===== config.mk =====
export PLATFORM = ihp-sg13g2
export DESIGN_NAME = if_id_buffer
export DESIGN_NICKNAME = d
export VERILOG_FILES = /design/src/rtl/if_id_buffer.sv
export SDC_FILE = /design/constraint.sdc
export NUM_CORES = 1
export LEC_CHECK = 0
export ABC_AREA = 1
export BUFFER_PORTS_ARGS = -buffer_cell sg13g2_buf_4
export CAP_MARGIN = 20
export CORE_ASPECT_RATIO = 0.5
export CORE_MARGIN = 30
export CORE_UTILIZATION = 50
export CTS_CLUSTER_SIZE = 7
export DETAILED_ROUTE_END_ITERATION = 7
export PLACE_DENSITY_LB_ADDON = 0.25
export SLEW_MARGIN = 20
export SYNTH_ARGS = -nofsm -noshare
export SYNTH_HDL_FRONTEND = slang
export SYNTH_SLANG_ARGS = --single-unit

===== constraint.sdc =====
create_clock -name clk -period 2.18 [get_ports clk]
set_input_delay 0 -clock clk [delete_from_list [all_inputs] [get_ports clk]]
set_output_delay 0 -clock clk [all_outputs]
set_load 0.005 [all_outputs]

===== src/rtl/if_id_buffer.sv =====
// if_id_buffer: fetch/decode pipeline register that joins an opcode word with its trailing 16-bit immediate.
module if_id_buffer #(
  parameter int          PC_W     = 32,
  parameter logic [31:0] IMM_MASK = 32'hF000_0000
) (
  input  logic            clk,
  input  logic            rst,
  input  logic            in_valid,
  input  logic [15:0]     in_word,
  input  logic [PC_W-1:0] in_pc,
  input  logic            stall,
  input  logic            flush,
  output logic            fetch_hold,
  output logic            out_valid,
  output logic [15:0]     out_instr,
  output logic [15:0]     out_imm,
  output logic            out_has_imm,
  output logic [PC_W-1:0] out_pc
);
  typedef enum logic {IDLE, WAIT_IMM} state_t;
  state_t            state;
  logic [15:0]       pend_word;
  logic [PC_W-1:0]   pend_pc;
  assign fetch_hold = stall & ~flush;
  always_ff @(negedge clk or posedge rst) begin
    if (rst) begin
      state       <= IDLE;
      pend_word   <= '0;
      pend_pc     <= '0;
      out_valid   <= 1'b0;
      out_instr   <= '0;
      out_imm     <= '0;
      out_has_imm <= 1'b0;
      out_pc      <= '0;
    end else if (flush) begin
      state       <= IDLE;
      pend_word   <= '0;
      pend_pc     <= '0;
      out_valid   <= 1'b0;
      out_imm     <= '0;
      out_has_imm <= 1'b0;
    end else if (!stall) begin
      if (!in_valid) begin
        out_valid <= 1'b0;
      end else if (state == WAIT_IMM) begin
        out_instr   <= pend_word;
        out_pc      <= pend_pc;
        out_imm     <= in_word;
        out_has_imm <= 1'b1;
        out_valid   <= 1'b1;
        state       <= IDLE;
      end else if (IMM_MASK[in_word[15:11]]) begin
        pend_word <= in_word;
        pend_pc   <= in_pc;
        out_valid <= 1'b0;
        state     <= WAIT_IMM;
      end else begin
        out_instr   <= in_word;
        out_pc      <= in_pc;
        out_imm     <= '0;
        out_has_imm <= 1'b0;
        out_valid   <= 1'b1;
      end
    end
  end
endmodule


==> results of run 1 <==
-- registers in the layout, summed over array words and instances (netlist names) --
| signal | cells |
|---|---|
| out_pc | 32 |
| pend_word | 16 |
| out_has_imm | 1 |
| pend_pc | 32 |
| out_valid | 1 |
| out_imm | 16 |
| state | 1 |
| out_instr | 16 |
-- power by group through the flow --
stage / combinational (mW) / clock (mW) / sequential, mW
after floorplan: 0.194 / 0.227 / 3.14
after global placement: 0.539 / 0.227 / 3.15
after detailed placement: 0.550 / 0.227 / 3.15
after CTS: 0.554 / 3.55 / 3.14
after global routing: 0.600 / 3.76 / 3.15
final: 0.541 / 3.55 / 3.13
-- cells in the final DEF (no fill, tap or decap) --
master / synthesis / routed
sg13g2_nand2_1: 276 / 276
sg13g2_inv_1: 54 / 180
sg13g2_buf_4: 5 / 121
sg13g2_dfrbpq_1: 115 / 115
sg13g2_buf_1: 28 / 91
sg13g2_nand3_1: 65 / 65
sg13g2_o21ai_1: 51 / 51
sg13g2_nand4_1: 46 / 46
sg13g2_buf_8: 4 / 37
sg13g2_buf_2: 16 / 21
sg13g2_nor2_1: 17 / 17
sg13g2_buf_16: 0 / 16
sg13g2_nand2_2: 4 / 4
sg13g2_inv_2: 1 / 1
sg13g2_nor2_2: 1 / 1
sg13g2_a21oi_2: 1 / 1
sg13g2_inv_4: 0 / 1
-- layer usage --
metal | wire [um] | track usage (%) | vias up
Metal5 | 0 | 0 | -
Metal3 | 10200 | 11.84 | 135
Metal2 | 14090 | 20.62 | 2461
Metal4 | 759 | 0.1228 | 0
Metal1 | - | - | 3011
-- stage by stage --
stage                     worst slack [ps]  hold slack (ps)  std cells
after global routing                 342.1            243.3       1044
after detailed placement             54.45            222.3        868
after CTS                            370.1            229.7       1044
final                                391.1            230.4       1044
after floorplan                      370.5            69.42        684
after global placement               110.0            218.9        867
-- worst min path at each step --
stage,from,end,slack (ps),cells past startpoint
6_report,stall,fetch_hold,230,4
5_1_grt,stall,fetch_hold,240,4
4_1_cts,stall,fetch_hold,230,4
3_5_place_dp,stall,fetch_hold,220,4
2_1_floorplan,stall,fetch_hold,70,2
3_3_place_gp,stall,fetch_hold,220,4
-- cells in the mapped netlist, drive strengths merged --
master  count  share of area, %
a21oi       1              0.14
nand3      65               5.8
nand4      46               4.9
inv        55               3.0
buf        53               5.1
o21ai      51               4.5
nand2     280                20
dfrbpq    115                55
nor2       18               1.3
-- cell type report --
cell class                      instances  area, um2
Sequential cell                       115       5634
Fill cell                             897       5227
Multi-Input combinational cell        461       3749
Timing Repair Buffer                  237       2702
Clock buffer                           49       1504
Clock inverter                        128      696.7
Inverter                               54      301.2
-- logic make-up after synthesis --
logic type             count (synthesis)  synth area share, %
AND/OR/NAND/NOR                      409                32.08
flip-flops                           115                55.24
buffers and inverters                108                8.006
AO/OA/AOI/OAI                         52                4.679
==> results summary, run 1 <==
Internal power comes to 5.714 mW. The global placement routability congestion is 0.5166. The start of the worst register-to-register path is state. The worst stage delay on the critical path came out at roughly 210 ps. The net switching component of the power is 1.510 mW. The routed design has ~25000 um of wire. The iteration-0 DRC count of the detailed router is 337. The max capacitance violation total came out at 0. The post-CTS setup-driven buffer insertion count is 0.

After global routing the overflow that remains totals 0. The well tap count is 0. 0 antenna diodes ended up in the layout.

The cell class contributing the biggest share of worst-path delay is flip-flops. The overall power came out at 7.224 mW. For flop-to-flop paths, the worst setup slack is approximately 750 ps. The number of buffers added by the clock tree synthesis step is between 40 and 50. The total track usage came out at 7.896%. The number of failing hold endpoints at the final stage came to 0. The critical-path maximum fanout is 2. The max-fanout violation count is 1. The critical path in this run is classified as flip-flop to output pin.

The post-synthesis cell type count came out at 15. The die width is 262.0 um. Entering global routing, the biggest net connects 17 pins.

The final count of negative-setup-slack endpoints is 0. The final design utilization came out at between 70% and 80%. The pin slew with the least headroom to its limit is 233.5 ps. The number of max-slew violations in the final report is 0. In this run the power density over the cells is 495.3 nW/um2.

The final layout contains 1086 nets. The switching share of power came out at 20.90%. The clock reaches the later pin of the worst-skew pair after 390 ps.

In this run the number of cells on the critical path is 1. For this configuration, the core starts out at a cell density of about 50%. The most critical setup path has its endpoint at out_instr[13]. The overall die height came out at 161.0 um.

The number of rows created at floorplan is 26. The run finished, with violations left. The arrival time reported for the critical path endpoint is 1790 ps. The number of global-route vias before repair is 5757. The flip-flop and latch count after synthesis came out at 115. The number of antenna violations at the first check in global routing is 0. The fraction of the yosys area taken by sequential cells is 55.24%. The core region area is 19810 um2. The clock tree buffer depth is 3. Once placement finished, the instance area stood at 12390 um2.

The clock network fraction of total power is around half. The highest ir drop seen on vdd is 10.48 mV. STA classifies the critical path endpoint as an output pin.

The mean instance size in the synthesized netlist is around 15 um2. The die area came out at about 42000 um2. The maximum clock skew at final layout came out at 13.17 ps. The number of nets with antenna violations after detailed routing is 0. The summed instance area of the synthesized netlist came out at 10200 um2.

The CTS sink count came out at approximately 120. The number of vias after detailed routing came out at ~5600. In this run the static leakage power is ~440 nW.

The half-perimeter wire length after placement is 18750 um. The total iterations of the first detailed-routing run came out at 4. The net count after synthesis is 737. In the routed layout, each cell is associated on average with a via count of between 5 and 6.

The class of the most critical hold timing path is input pin to output pin. The buffer type at the clock tree root is sg13g2_buf_8. The average wire length per cell after detail routing came out at between 20 and 25 um.

Synthesis produced a netlist whose cell count is 684. Measured in cells, the most critical reg-to-reg path has a length of 8. The total I/O pin count came out at 120.

Walking the worst path, the cells encountered are buf_4. The post-cts resize count is 0. In this run the critical register-to-register path is captured at out_pc[13]. Clock-pin slew was measured on the worst setup and hold paths at 30 ps.

The number of remaining DRC errors is 0. The number of buffer and inverter stages on the critical path came out at 1. The depth of the CTS H-tree is 5. The total negative setup slack is 0 ps. The count of buffers added on input and output ports is about 120.

The fraction of layout instances using a drive strength above 1 is 19.44%. The critical path launch point is out_instr[13]. Combinational logic is responsible for under 10% of the overall power. The worst setup path is launched from a flip-flop. Hold repair after CTS inserted 0 buffers.

The number of warnings reported in the yosys synthesis log is 1. The final non-filler cell area is between 10000 and 15000 um2. Setup repair after global routing left no endpoint under its margin. The relative slew slack is about 91%. The final reports fail on fanout limit. From synthesis to final layout, the design area changed by 43.02%.

The first-pass GRT wire length is 39020 um. The slowest cell on the critical path is sg13g2_dfrbpq_1. TritonCTS built the clock tree. The power share of the sequential group is 43.4%. The required time reported for the critical path endpoint is 2180 ps.
Power figures use the tool's default switching activity.
==> inputs of run 2 (changes only) <==
--- a/config.mk
+++ b/config.mk
@@ -5,12 +5,12 @@
 export SDC_FILE = /design/constraint.sdc
 export NUM_CORES = 1
 export LEC_CHECK = 0
-export ABC_AREA = 1
+export ABC_AREA = 0
 export BUFFER_PORTS_ARGS = -buffer_cell sg13g2_buf_4
 export CAP_MARGIN = 20
 export CORE_ASPECT_RATIO = 0.5
 export CORE_MARGIN = 30
-export CORE_UTILIZATION = 50
+export CORE_UTILIZATION = 49
 export CTS_CLUSTER_SIZE = 7
 export DETAILED_ROUTE_END_ITERATION = 7
 export PLACE_DENSITY_LB_ADDON = 0.25
==> constraint.sdc (replaced) <==
create_clock -name clk -period 1.5 [get_ports clk]
set_input_delay 0 -clock clk [delete_from_list [all_inputs] [get_ports clk]]
set_output_delay 0 -clock clk [all_outputs]
set_load 0.005 [all_outputs]
==> run 2 against run 1 <==
Net effect:
- the flow still finishes with violations (fanout limit)
- area after synthesis decreased by 7.8%
- non-clock buffer count fell by 36
- register-to-register slack got worse by 400 ps
- combinational power grew 56%
- hold slack improved by 55 ps
- cell area decreased by 3.6%
- clock skew up 2.4 ps
- critical path depth unchanged
- global-route usage decreased by 0.42 points
- sequential share of layout area grew 1.4 points
==> results summary, run 2 <==
The flow ran to the end, but the final reports show violations. The final reports fail on fanout limit. The post-cts resize count was 0 (unchanged). The number of global-route vias before repair is 4647 (-19%). The startpoint of the most critical hold path is stall. The net switching component of the power is 2.131 mW (+41%).

Traced cell by cell, the critical path runs through buf_4. The pin count of the biggest net entering global routing came to 17 (unchanged). The power share of the sequential group came out at 43.5% (about the same).

The overall power is 10.62 mW (+47%). The largest registers in the layout are out_pc: 32 flops, pend_pc: 32 flops. The final-layout fill cell count came out at 722 (-20%).

The number of rows created at floorplan is 25 (-3.8%). In this run the critical register-to-register path is launched from state. The clock tree buffer depth came to 3 (unchanged).

The number of buffer cells added on primary ports came out at 119 (unchanged). The number of nets with antenna violations after detailed routing is 0 (unchanged). The relative slew slack came out at 89.71% (-0.98 points). The number of warnings reported in the yosys synthesis log came out at 1 (unchanged). The number of hold-repair buffers added at the cts stage is 0 (unchanged). The summed instance area of the synthesized netlist is 9402 um2 (-7.8%). The share of cell area taken by muxes after synthesis came to 18.33% (+18 points). The max-fanout violation count is 1 (unchanged).

The cell class contributing the biggest share of worst-path delay is flip-flops. The slowest cell on the critical path is sg13g2_dfrbpq_1. The final count of negative-setup-slack endpoints was 0 (unchanged). The number of cells produced by synthesis is 451 (-34%). The depth of the CTS H-tree was 5 (unchanged).

The well tap count came to 0 (unchanged). The total I/O pin count is 120 (unchanged). The most frequent cell after synthesis is sg13g2_dfrbpq_1. The flip-flop and latch count after synthesis came to 115 (unchanged). The minimum hold slack is 285.5 ps (+55.08 ps).

The number of vias after detailed routing is 4374 (-22%). The worst setup path is launched from a flip-flop. The overall die height was 158.0 um (-1.9%).

The library cells used most frequently in the layout, excluding fill and tap cells, are sg13g2_inv_1, sg13g2_buf_4, sg13g2_dfrbpq_1, sg13g2_nand2_1, sg13g2_mux2_1. The combinational cell fraction of total power is 8.0% (+0.5 points). The core region area is 18460 um2 (-6.8%). The CTS sink count is 115 (unchanged). The total track usage is 7.471% (-0.42 points). The number of remaining DRC errors is 0 (unchanged). The effective utilization at floorplan is 50.93% (-0.55 points).

The switching share of power was 20.07% (-0.83 points). The most common cell after layout, fill and taps aside is sg13g2_inv_1. The net count after synthesis is 504 (-32%). The mean instance size in the synthesized netlist was 20.85 um2 (+40%). The insertion delay to the later sink of the worst-skew pair is 390 ps (about the same). The number of vias per cell is 5.516 (+2.7%). The total power per unit cell area came out at 755.1 nW/um2 (+52%).

TritonCTS built the clock tree. The first-pass GRT wire length came out at 34060 um (-13%). The required time reported for the critical path endpoint came to 1500 ps (-680 ps).

The arrival time reported for the critical path endpoint is 1440 ps (-350 ps). The fraction of synthesized cell area in xor and xnor cells came out at 0% (unchanged). The maximum clock skew at final layout is 15.53 ps (+2.363 ps). The fraction of the yosys area taken by sequential cells came out at 59.92% (+4.7 points). The synthesized-area fraction occupied by ao, oa, aoi and oai cells was 6.773% (+2.1 points). The commonest cells after synthesis are sg13g2_dfrbpq_1, sg13g2_nand2_1, sg13g2_mux2_1. The global placement routability congestion came out at 0.5216 (+0.97%).

The post-synthesis cell type count is 19 (+4). The static leakage was 418.1 nW (-6.0%). By area the synthesized netlist is led by sg13g2_dfrbpq_1, sg13g2_mux2_1, sg13g2_nand2_1. The clock slew at the register clock pins of the worst setup and hold paths is 40 ps (about the same). The share of the synthesized area in the top cell type is 59.92% (+4.7 points). The area fraction in and, or, nand and nor cells after synthesis is 10.73% (-21 points). The number of nets in the layout was 835 (-23%). The half-perimeter wire length after placement came out at 16560 um (-12%). The number of antenna violations at the first check in global routing came out at 0 (unchanged). In this run the worst hold path is classified as input pin to output pin. The total iterations of the first detailed-routing run was 4 (unchanged).

The total congestion overflow is 0 (unchanged). The clock network fraction of total power came out at 48.6% (-0.5 points). The internal power of the cells is 8.486 mW (+49%). The number of failing hold endpoints at the final stage came out at 0 (unchanged).

The largest total area in the synthesized netlist belongs to sg13g2_dfrbpq_1. The highest ir drop seen on vdd came to 7.851 mV (-25%). Setup repair after global routing left no endpoint under its margin. The die area is 40420 um2 (-4.2%). The number of buffer and inverter stages on the critical path came to 1 (unchanged). The worst stage delay on the critical path is 200 ps (about the same).

The routed wire length was 22670 um (-9.5%). The fraction of layout instances using a drive strength above 1 came out at 26.99% (+7.5 points). The number of max-slew violations in the final report came out at 0 (unchanged).

The number of buffers added by the clock tree synthesis step is 49 (unchanged). Tracing the worst setup path back leads to its startpoint at out_pc[8]. The pin slew with the least headroom to its limit is 258.0 ps (+24.53 ps).

The post-CTS setup-driven buffer insertion count is 0 (unchanged). The die width came out at 255.9 um (-2.3%). After synthesis, the largest family of logic cells by area is multiplexers. The critical-path maximum fanout is 2 (unchanged). The iteration-0 DRC count of the detailed router came out at 299 (-11%). The critical path is of the flip-flop to output pin type. The average wire length per cell after detail routing is 28.59 um (+19%). The kind of end point of the critical path is an output pin. The layout overhead on the synthesized area is 49.54%.

The max capacitance violation total came to 0 (unchanged). The buffer type at the clock tree root is sg13g2_buf_8. In the synthesized netlist the dominant register cell turns out to be sg13g2_dfrbpq_1. The number of antenna repair diodes came to 0 (unchanged).
## run 2: cell families after synthesis
group,after synthesis
AND/OR/NAND/NOR,132
buffers and inverters,40
AO/OA/AOI/OAI,69
flip-flops,115
multiplexers,95
## run 2: area by class of cell
cell class | count | area, um2 | share of cell area [%]
clock inverter | 128 | 696.7 | 4.955
multi-input combinational | 296 | 3369 | 23.96
inverter | 4 | 27.22 | 0.1936
clock buffer | 49 | 1504 | 10.70
sequential | 115 | 5634 | 40.07
timing repair buffer | 201 | 2829 | 20.12
## run 2: worst paths after layout
kind / to / slack, ps / cells past startpoint
worst min register to register: pend_word[15] / 290 / 2
worst max-delay path: out_pc[8] / 60 / 1
min in group asynchronous: out_instr[2] / 630 / 2
worst min-delay path: fetch_hold / 290 / 4
worst max register to register: out_imm[7] / 350 / 4
max in group asynchronous: out_has_imm / 580 / 3
## run 2: metal layers
metal	global-route usage [%]	wire length, um
Metal5	0	6
Metal2	20.75	13660
Metal3	10.28	8487
Metal4	0.1766	516
## run 2: worst reg2reg max path, stage delays in order (launching register included)
cell and delay [ps]:
sg13g2_dfrbpq_1 240, sg13g2_buf_1 220, sg13g2_buf_1 210, sg13g2_nand3_1 190, sg13g2_a21oi_1 150
## run 2: power groups by stage
| stage | Clock [mW] | Sequential, mW | Combinational, mW |
|---|---|---|---|
| after floorplan | 0.330 | 4.62 | 0.294 |
| after global placement | 0.330 | 4.64 | 0.845 |
| after detailed placement | 0.330 | 4.65 | 0.863 |
| after CTS | 5.14 | 4.62 | 0.868 |
| after global routing | 5.47 | 4.64 | 0.912 |
| final | 5.16 | 4.62 | 0.845 |
## run 2: per-stage QoR
stage | std cells | setup WS, ps | util [%] | setup TNS, ps | area (um2)
6_report | 793 | 62.28 | 76.16 | 0 | 14060
5_1_grt | 793 | 14.76 | 76.16 | 0 | 14060
4_1_cts | 793 | 38.88 | 76.16 | 0 | 14060
3_5_place_dp | 617 | -193.3 | 64.27 | -14680 | 11860
3_3_place_gp | 617 | -141.1 | 64.27 | -12420 | 11860
2_1_floorplan | 451 | -87.37 | - | -2731 | 9408
==> inputs of run 3 (changes only) <==
--- a/config.mk
+++ b/config.mk
@@ -14,6 +14,7 @@
 export CTS_CLUSTER_SIZE = 7
 export DETAILED_ROUTE_END_ITERATION = 7
 export PLACE_DENSITY_LB_ADDON = 0.25
+export RECOVER_POWER = 50
 export SLEW_MARGIN = 20
 export SYNTH_ARGS = -nofsm -noshare
 export SYNTH_HDL_FRONTEND = slang
==> run 3 against run 2 <==
Net effect:
- the run still ends with fanout limit unresolved
- highest routed layer unchanged
- critical path depth grew 6
- register-to-register slack hardly changed
- final cell count is the same
- total power fell by 0.28%
- clock skew decreased by 2.7 ps
- first-iteration DRC count shrank 1.3%
- count of clock-buffer cells in the layout is the same
- largest cell class unchanged
- largest power group unchanged
- clock power hardly changed
==> results summary, run 3 (synthesis results as in run 2) <==
The flow ran to the end, but the final reports show violations. The final reports fail on fanout limit. The total power per unit cell area came out at 759.9 nW/um2 (+0.63%).

The arrival time reported for the critical path endpoint came to 960 ps (-480 ps). The static leakage is 418.5 nW (about the same). The required time reported for the critical path endpoint came out at 1010 ps (-490 ps). The pin slew with the least headroom to its limit is 252.8 ps (-5.183 ps). The overall die height is 158.0 um (unchanged). The well tap count is 0 (unchanged).

The number of remaining DRC errors is 0 (unchanged). The maximum clock skew at final layout came out at 12.78 ps (-2.748 ps). The buffer type at the clock tree root is sg13g2_buf_8. The worst setup path is captured at a flip-flop. The cell total after placement came out at 617 (unchanged). The half-perimeter wire length after placement came out at 16560 um (unchanged). The insertion delay to the later sink of the worst-skew pair is 390 ps (about the same). The pin count of the biggest net entering global routing came to 17 (unchanged). The number of nets in the layout is 835 (unchanged). The critical-path maximum fanout is 7 (+5). The setup slack of the worst register-to-register path was 360 ps (about the same).

In this run the critical register-to-register path is launched from state. The global placement routability congestion was 0.5216 (unchanged). The final-layout fill cell count is 745 (+3.2%). The non-filler instance count after layout is 793 (unchanged). The clock network fraction of total power is 48.6% (about the same).

The number of max-slew violations in the final report was 0 (unchanged). The clock tree buffer depth is 3 (unchanged). The relative slew slack is 89.92% (+0.21 points). The effective utilization at floorplan is 50.93% (unchanged). The CTS sink count is 115 (unchanged). The first-pass GRT wire length is 34060 um (unchanged). The combinational cell fraction of total power came to 7.8% (-0.2 points). The number of antenna repair diodes came to 0 (unchanged). The die width is 255.9 um (unchanged). The total iterations of the first detailed-routing run came out at 4 (unchanged). The total negative setup slack was 0 ps (unchanged). The layout overhead on the synthesized area came out at 48.19%.

The iteration-0 DRC count of the detailed router came out at 295 (-1.3%). The number of nets with antenna violations after detailed routing is 0 (unchanged). The internal power of the cells is 8.468 mW (-0.21%). The highest ir drop seen on vdd came out at 13.28 mV (+69%).

TritonCTS built the clock tree. The average wire length per cell after detail routing is 28.55 um (-0.15%). The core region area is 18460 um2 (unchanged). The switching share of power came to 20.02% (-0.053 points).

The final count of negative-setup-slack endpoints was 0 (unchanged). The post-cts resize count is 0 (unchanged). The number of buffers added by the clock tree synthesis step came out at 49 (unchanged). The number of antenna violations at the first check in global routing is 0 (unchanged). The total congestion overflow came out at 0 (unchanged). The post-placement worst setup slack is -193.3 ps (unchanged). The top cell types in the final layout, fill and taps aside, are sg13g2_inv_1, sg13g2_buf_4, sg13g2_dfrbpq_1, sg13g2_nand2_1, sg13g2_mux2_1. The worst hold path belongs to the class flip-flop to flip-flop. The max capacitance violation total came out at 0 (unchanged). The startpoint type of the worst setup path is an input pin.

The largest registers in the layout are out_pc: 32 flops, pend_pc: 32 flops. The number of vias per cell came to 5.501 (-0.27%). The worst setup margin came out at 48.06 ps (-14.23 ps).

The total I/O pin count is 120 (unchanged). The final non-filler cell area is 13930 um2 (-0.90%). The number of hold-repair buffers added at the cts stage was 0 (unchanged). The number of failing hold endpoints at the final stage is 0 (unchanged).

The number of vias after detailed routing is 4362 (-0.27%). The number of global-route vias before repair came out at 4647 (unchanged). The die area is 40420 um2 (unchanged). The max-fanout violation count came out at 1 (unchanged). The worst setup path is of the input pin to flip-flop kind. The number of rows created at floorplan was 25 (unchanged).

The startpoint of the most critical hold path is pend_word[15]. The clock slew at the register clock pins of the worst setup and hold paths is 20 ps (-20 ps). The total track usage was 7.471% (unchanged).

The net switching component of the power is 2.119 mW (-0.54%). The final design utilization is 75.47% (-0.69 points). The power share of the sequential group came to 43.6% (about the same). The critical path launch point is in_valid. The number of buffer cells added on primary ports is 119 (unchanged). The fraction of layout instances using a drive strength above 1 came to 24.46% (-2.5 points). The area of placed instances came to 11860 um2 (unchanged). Setup repair after global routing left no endpoint under its margin. The routed wire length is 22640 um (-0.15%).

The post-CTS setup-driven buffer insertion count was 0 (unchanged). The depth of the CTS H-tree is 5 (unchanged). The most common cell after layout, fill and taps aside is sg13g2_inv_1.
run 3: cell count changes in the layout (fill, tap and decap cells not counted):
cell	previous run	this run
sg13g2_buf_1	39	54
sg13g2_buf_2	14	4
sg13g2_buf_4	123	122
sg13g2_buf_8	56	49
sg13g2_dlygate4sd2_1	0	3
sg13g2_inv_1	131	132
sg13g2_inv_4	1	0
sg13g2_nor2_1	3	4
sg13g2_nor2_2	1	0
run 3: final cells by class:
type	instances	area, um2	share of cell area [%]
sequential	115	5634	40.43
timing repair buffer	201	2711	19.46
inverter	4	21.77	0.1563
clock inverter	128	696.7	5.001
multi-input combinational	296	3366	24.16
clock buffer	49	1504	10.80
run 3: layer usage:
metal   GRT usage (%)  part of all wire [%]  wire length [um]  vias up
Metal5              0                  0.21                48        -
Metal4         0.1766                   2.4               547        4
Metal3          10.28                    38              8508       81
Metal2          20.75                    60             13540     1959
Metal1              -                     -                 -     2318
run 3: final timing paths:
path	end	cells past startpoint
worst max-delay path	out_pc[25]	7
worst min-delay path	pend_word[15]	2
worst max register to register	out_imm[7]	4
worst min register to register	pend_word[15]	2
max in group asynchronous	out_pc[11]	4
min in group asynchronous	out_instr[2]	2
run 3: metrics by stage:
| step | total power, mW | hold slack (ps) |
|---|---|---|
| after floorplan | 5.241 | 60.56 |
| after global placement | 5.817 | 281.0 |
| after detailed placement | 5.840 | 287.4 |
| after CTS | 10.63 | 287.8 |
| after global routing | 11.00 | 311.1 |
| final | 10.59 | 294.3 |
run 3: power groups by stage:
stage	clock network (mW)	registers [mW]	logic, mW
finish	5.15	4.62	0.824
global route	5.47	4.64	0.892
CTS	5.14	4.62	0.868
detailed placement	0.330	4.65	0.863
global placement	0.330	4.64	0.845
floorplan	0.330	4.62	0.294
run 3: worst max-delay path: stages:
cell	delay [ps]
sg13g2_dlygate4sd2_1	180
sg13g2_nand2b_1	80
sg13g2_a21o_1	130
sg13g2_nor2_1	150
sg13g2_buf_8	140
sg13g2_buf_4	120
sg13g2_mux2_1	170
